===== src/rtl/firebird7_in_gate1_tessent_data_mux_ctrl_pkg.sv =====
// Shared types and sizing helpers for the IJTAG data mux TDR and its select sequencer.
package firebird7_in_gate1_tessent_data_mux_ctrl_pkg;

   typedef enum logic [1:0] {
      FUNC   = 2'd0,
      ARM_IJ = 2'd1,
      IJTAG  = 2'd2,
      ARM_FN = 2'd3
   } sw_state_t;

   localparam int DW_DEFAULT           = 19;
   localparam int SWITCH_DELAY_DEFAULT = 4;

   // The scan register carries the select request bit above the data word.
   function automatic int sr_width(input int dw);
      return dw + 1;
   endfunction

   function automatic int cnt_width(input int delay);
      return (delay < 2) ? 1 : $clog2(delay + 1);
   endfunction

endpackage


===== src/rtl/firebird7_in_gate1_tessent_data_mux_switch_seq.sv =====
// Select switch-over sequencer: holds the mux select steady for a settle delay after
// each request change and lets a reverted request abort the pending switch.
module firebird7_in_gate1_tessent_data_mux_switch_seq
   import firebird7_in_gate1_tessent_data_mux_ctrl_pkg::*;
#(
   parameter int SWITCH_DELAY = SWITCH_DELAY_DEFAULT
) (
   input  logic clk,
   input  logic rst,
   input  logic req_sel,
   output logic sel,
   output logic busy
);

   localparam int CW = cnt_width(SWITCH_DELAY);
   localparam logic [CW-1:0] CNT_LOAD = (SWITCH_DELAY == 0) ? '0 : CW'(SWITCH_DELAY - 1);

   sw_state_t       state_q, state_d;
   logic [CW-1:0]   cnt_q, cnt_d;
   logic            sel_q, sel_d;
   logic            busy_q, busy_d;

   always_comb begin
      state_d = state_q;
      cnt_d   = cnt_q;
      case (state_q)
         FUNC: begin
            if (req_sel) begin
               if (SWITCH_DELAY == 0) begin
                  state_d = IJTAG;
               end else begin
                  state_d = ARM_IJ;
                  cnt_d   = CNT_LOAD;
               end
            end
         end
         ARM_IJ: begin
            if (!req_sel) begin
               state_d = FUNC;
               cnt_d   = '0;
            end else if (cnt_q == '0) begin
               state_d = IJTAG;
            end else begin
               cnt_d = cnt_q - CW'(1);
            end
         end
         IJTAG: begin
            if (!req_sel) begin
               if (SWITCH_DELAY == 0) begin
                  state_d = FUNC;
               end else begin
                  state_d = ARM_FN;
                  cnt_d   = CNT_LOAD;
               end
            end
         end
         ARM_FN: begin
            if (req_sel) begin
               state_d = IJTAG;
               cnt_d   = '0;
            end else if (cnt_q == '0) begin
               state_d = FUNC;
            end else begin
               cnt_d = cnt_q - CW'(1);
            end
         end
         default: begin
            state_d = FUNC;
            cnt_d   = '0;
         end
      endcase
      // Decode from the next state so both outputs leave a flop directly.
      sel_d  = (state_d == IJTAG)  || (state_d == ARM_FN);
      busy_d = (state_d == ARM_IJ) || (state_d == ARM_FN);
   end

   always_ff @(posedge clk or posedge rst) begin
      if (rst) begin
         state_q <= FUNC;
         cnt_q   <= '0;
         sel_q   <= 1'b0;
         busy_q  <= 1'b0;
      end else begin
         state_q <= state_d;
         cnt_q   <= cnt_d;
         sel_q   <= sel_d;
         busy_q  <= busy_d;
      end
   end

   assign sel  = sel_q;
   assign busy = busy_q;

endmodule


===== src/rtl/firebird7_in_gate1_tessent_data_mux_ctrl_w19.sv =====
// IJTAG TDR for the 19-bit data mux: capture/shift/update of a {select, data} word,
// with the select change handed to the settle sequencer.
module firebird7_in_gate1_tessent_data_mux_ctrl_w19
   import firebird7_in_gate1_tessent_data_mux_ctrl_pkg::*;
#(
   parameter int DATA_WIDTH   = DW_DEFAULT,
   parameter int SWITCH_DELAY = SWITCH_DELAY_DEFAULT
) (
   input  logic                  ijtag_tck,
   input  logic                  ijtag_reset,
   input  logic                  ijtag_sel,
   input  logic                  ijtag_ce,
   input  logic                  ijtag_se,
   input  logic                  ijtag_ue,
   input  logic                  ijtag_si,
   output logic                  ijtag_so,
   input  logic [DATA_WIDTH-1:0] mux_data_out,
   output logic                  mux_ijtag_select,
   output logic [DATA_WIDTH-1:0] mux_ijtag_data_in,
   output logic                  switch_busy
);

   localparam int SRW = sr_width(DATA_WIDTH);

   logic [SRW-1:0]        sr_q, sr_d;
   logic [DATA_WIDTH-1:0] data_q, data_d;
   logic                  req_sel_q, req_sel_d;
   logic                  sel_w;
   logic                  busy_w;

   always_comb begin
      sr_d      = sr_q;
      data_d    = data_q;
      req_sel_d = req_sel_q;
      // Capture wins over shift, shift over update; nothing moves while deselected.
      if (ijtag_sel) begin
         if (ijtag_ce) begin
            sr_d = {sel_w, mux_data_out};
         end else if (ijtag_se) begin
            sr_d = {ijtag_si, sr_q[SRW-1:1]};
         end else if (ijtag_ue) begin
            data_d    = sr_q[DATA_WIDTH-1:0];
            req_sel_d = sr_q[DATA_WIDTH];
         end
      end
   end

   always_ff @(posedge ijtag_tck or posedge ijtag_reset) begin
      if (ijtag_reset) begin
         sr_q      <= '0;
         data_q    <= '0;
         req_sel_q <= 1'b0;
      end else begin
         sr_q      <= sr_d;
         data_q    <= data_d;
         req_sel_q <= req_sel_d;
      end
   end

   firebird7_in_gate1_tessent_data_mux_switch_seq #(
      .SWITCH_DELAY (SWITCH_DELAY)
   ) u_switch_seq (
      .clk     (ijtag_tck),
      .rst     (ijtag_reset),
      .req_sel (req_sel_q),
      .sel     (sel_w),
      .busy    (busy_w)
   );

   assign ijtag_so          = sr_q[0];
   assign mux_ijtag_select  = sel_w;
   assign mux_ijtag_data_in = data_q;
   assign switch_busy       = busy_w;

endmodule


===== config.mk =====
export PLATFORM = asap7
export DESIGN_NAME = firebird7_in_gate1_tessent_data_mux_ctrl_w19
export DESIGN_NICKNAME = d
export VERILOG_FILES = /design/src/rtl/firebird7_in_gate1_tessent_data_mux_ctrl_pkg.sv /design/src/rtl/firebird7_in_gate1_tessent_data_mux_switch_seq.sv /design/src/rtl/firebird7_in_gate1_tessent_data_mux_ctrl_w19.sv
export SDC_FILE = /design/constraint.sdc
export NUM_CORES = 1
export LEC_CHECK = 0
export BUFFER_PORTS_ARGS = -buffer_cell BUFx2_ASAP7_75t_R
export CORE_UTILIZATION = 60
export CORNER = BC
export CTS_CLUSTER_DIAMETER = 10
export DETAILED_ROUTE_END_ITERATION = 6
export HOLD_SLACK_MARGIN = 2.0
export PLACE_DENSITY_LB_ADDON = 0.25
export SYNTH_ARGS = -nofsm -noshare
export SYNTH_HDL_FRONTEND = slang
export SYNTH_SLANG_ARGS = --single-unit

===== constraint.sdc =====
# times in ps, capacitances in fF
create_clock -name ijtag_tck -period 308 [get_ports ijtag_tck]
set_input_delay 61.6 -clock ijtag_tck [delete_from_list [all_inputs] [get_ports ijtag_tck]]
set_output_delay 61.6 -clock ijtag_tck [all_outputs]
set_load 5 [all_outputs]

==> results by group <==
Logic synthesis
  – Cell area after synthesis: 35.24 µm²
  – Synthesized area per cell: 0.1654 µm²
  – Synth Instances: 213
  – Synth unique cells: 26
  – Sequential element share of the synthesized area: 48.41%
  – Synth Register Bits: 45
  – Top-area cell type share of the netlist area: 48.41%
  – Syn. warnings: 1
  – Leading area contributor after synthesis: DFFASRHQNx1
  – Ranking of synthesized cells by area: DFFASRHQNx1 (48%), OA31x2 (12%), OAI22x1 (7.9%), AOI21x1 (6.6%), NAND2x1 (5.5%)

Critical path
  – Critical Path Fanout Max: 6
  – WP data required: 246 ps
  – Setup Crit Path Kind: register to primary output
  – Cells along the critical path: INVx1 > BUFx2
  – CP Depth: 2
  – CP top delay family: flip-flops
  – Startpoint types: register
  – Critical path's slowest cell: DFFASRHQNx1
  – Crit path largest cell delay: 58 ps
  – FF-to-FF path depth: 3
  – Worst Setup SP: u_switch_seq.busy
  – Crit end category: primary output
  – Crit path buf inv count: 2
  – Crit path DAT: 141 ps
  – Worst r2r src: u_switch_seq.sel

Pwr
  – Net Sw Power: roughly 250 µW
  – Clock Power Share: 16.2%
  – Net Sw Frac: just under 40%
  – Reg power frac: a little under half
  – LEAKAGE: 0.01699 µW
  – Worst VDD drop: between 3000 and 4000 µV
  – PwrDens: 15740 mW/mm²
  – Internal Power: 401.7 µW
  – Logic pwr share: around 37%

Placement
  – Dpl ws: 81.94 ps
  – IO buf count: 47
  – Final Wtd Congestion: roughly 0.52
  – DP Wirelength: 438.8 µm

Floorplan
  – Die X-Extent: roughly 9.7 µm
  – Height of the die: 9.663 µm
  – CORE AREA: 57.56 µm²
  – # rows: 28
  – Die area: 93.37 µm²
  – Number of I/O pins: 48
  – Starting Density: between 60% and 70%

Clock network
  – Clock edge transition at the registers on the reported setup and hold paths: 28 ps
  – H-tree levels: 2
  – Clock buffer depth: 2
  – Resize count post-CTS: 0
  – CTS tree: built
  – Post-CTS setup buffer count: 0
  – Hold buffers post-CTS: 0
  – Num CTS Buffers: 5
  – CTS root buf: BUFx2
  – Clock latency on the worst-skew pair: 40 ps
  – CTS sink cnt: 45

Global route
  – Vias in the first global route: 2097
  – Total global-route track usage: 8.340%
  – First-pass GRT wire length: 969 µm
  – Largest net degree at the start of global routing: 46
  – Global route total overflow: 0

Drt
  – DRC viols: 0
  – Final WL: between 500 and 600 µm
  – Final antenna-violating net count: 0
  – Average wire per standard cell: ~1.7 µm
  – First drt pass iteration count: 3
  – Via density: 6.321
  – Vias: 2244
  – Number of DRC markers after the initial detailed-route iteration: 37

Job
  – Maxcap violations: 0

Finish
  – Syn-to-layout area delta: 18.04%
  – Fill cells: 301
  – # diodes: 0
  – Fraction of layout cells with a size suffix above 1: 29.43%
  – Nets: 325

Timing
  – Crit share post-route: 65.82%
  – Worst Slack Setup Final: 105.3 ps
  – Slew Limit Fails: 0
  – Worst Tran Pin Value: 107.9 ps
  – Slew HR: 66.28%
  – Minimum clock period: 202.7 ps
  – RSZ-0062 raised after global routing: no
  – Final Hold Vio Count: 0
  – Total Negative Setup Slacks: 0 ps
  – Fin Clk Skew: 3.725 ps
  – Fmax: 4933 MHz
  – Setup Viol. Count Final: 0

Status
  – Status: completed

Worst hold path
  – Hold depth: 1
  – Worst Min Path Start: mux_ijtag_data_in[10]
  – Hold/Removal Path Class: register to register
==> final timing paths <==
check	end	slack, ps
worst max-delay path	switch_busy	105
worst min-delay path	mux_ijtag_data_in[10]	40
worst max register to register	u_switch_seq.cnt_q[2]	167
worst min register to register	mux_ijtag_data_in[10]	40
max in group asynchronous	mux_ijtag_data_in[15]	231
min in group asynchronous	mux_ijtag_data_in[18]	46
==> per-stage QoR <==
step / total power, µW / util (%) / hold slack, ps / instance area (µm²) / std cells
finish: 654.8 / 72.26 / 39.60 / 41.60 / 355
global route: 675.7 / 72.26 / 40.72 / 41.60 / 355
CTS: 656.5 / 72.26 / 39.78 / 41.60 / 355
detailed placement: 555.2 / 71.20 / 39.35 / 40.98 / 348
global placement: 550.9 / 71.20 / 38.84 / 40.98 / 348
floorplan: 502.0 / - / 37.25 / 37.16 / 257
==> layout by cell type (no fill, tap or decap) <==
cell,Yosys,routed
DFFASRHQNx1,45,45
XNOR2x2,1,1
OR4x1,1,1
BUFx8,0,1
INVx2,2,2
OA21x2,2,2
BUFx2,9,53
TIEHIx1,1,45
AOI21x1,20,20
AND3x1,19,19
OA31x2,19,19
BUFx3,2,3
XOR2x2,1,1
OAI22x1,19,19
NOR2x2,2,2
AND2x2,3,3
OR3x1,1,1
AO21x1,7,7
AND4x1,1,1
NAND2x1,22,22
AOI22x1,1,1
OA22x2,1,1
INVx1,29,29
AO22x1,1,1
==> cell usage after synthesis <==
library cell / count
INVx2: 2
NOR2x2: 2
AO21x1: 7
AND4x1: 1
AO22x1: 1
AOI22x1: 1
BUFx4f: 1
BUFx3: 2
AND3x1: 19
XNOR2x2: 1
OA21x2: 2
OA31x2: 19
DFFASRHQNx1: 45
BUFx2: 9
XOR2x2: 1
OAI22x1: 19
AND2x2: 3
OR4x1: 1
OA22x2: 1
TIEHIx1: 1
OR3x1: 1
NAND2x1: 22
INVx1: 29
BUFx6f: 2
BUFx12f: 1
AOI21x1: 20
==> sequential cells by signal, summed over array words and instances (netlist names) <==
signal,cells
u_switch_seq.sel,1
u_switch_seq.cnt_q,3
req_sel_q,1
u_switch_seq.busy,1
mux_ijtag_data_in,19
sr_q,20
==> kinds of logic after synthesis <==
| kind of cell | count (synthesis) | synth area share, % |
|---|---|---|
| AOI/OAI and AO/OA | 70 | 29.79 |
| and+or+nand+nor | 49 | 12.58 |
| buffers and inverters | 46 | 8.192 |
| DFF | 45 | 48.41 |
| xor gates and xnor gates | 2 | 0.9102 |
| other | 1 | 0.1241 |
==> layer usage <==
layer / share of wire [%] / vias up / wire length, µm / global-route usage, %
M1: - / 852 / - / -
M3: 49 / 131 / 286 / 16.06
M4: 11 / 24 / 64 / 3.220
M2: 37 / 1237 / 215 / 18.92
M5: 4.1 / 0 / 24 / 2.886
M7: 0 / - / 0 / 0
M6: 0 / 0 / 0 / 0
==> worst register-to-register path, stage delays in order (launching register included) <==
cell	delay (ps)
DFFASRHQNx1	62
XNOR2x2	35
OR3x1	24
AOI21x1	9
==> cell type report <==
class	instances	area, µm²	share of cell area (%)
Sequential cell	45	17.06	41.01
Multi-Input combinational cell	121	15.25	36.66
Timing Repair Buffer	50	3.689	8.868
Tie cell	45	1.968	4.732
Tap cell	56	1.633	3.926
Inverter	31	1.385	3.330
Clock buffer	7	0.6124	1.472
==> power groups by stage <==
stage,logic [µW],registers [µW],clock network [µW]
floorplan,195,307,0
global placement,237,314,0
detailed placement,241,314,0
CTS,241,308,107
global route,251,312,112
finish,240,309,106
Power figures use the tool's default switching activity.
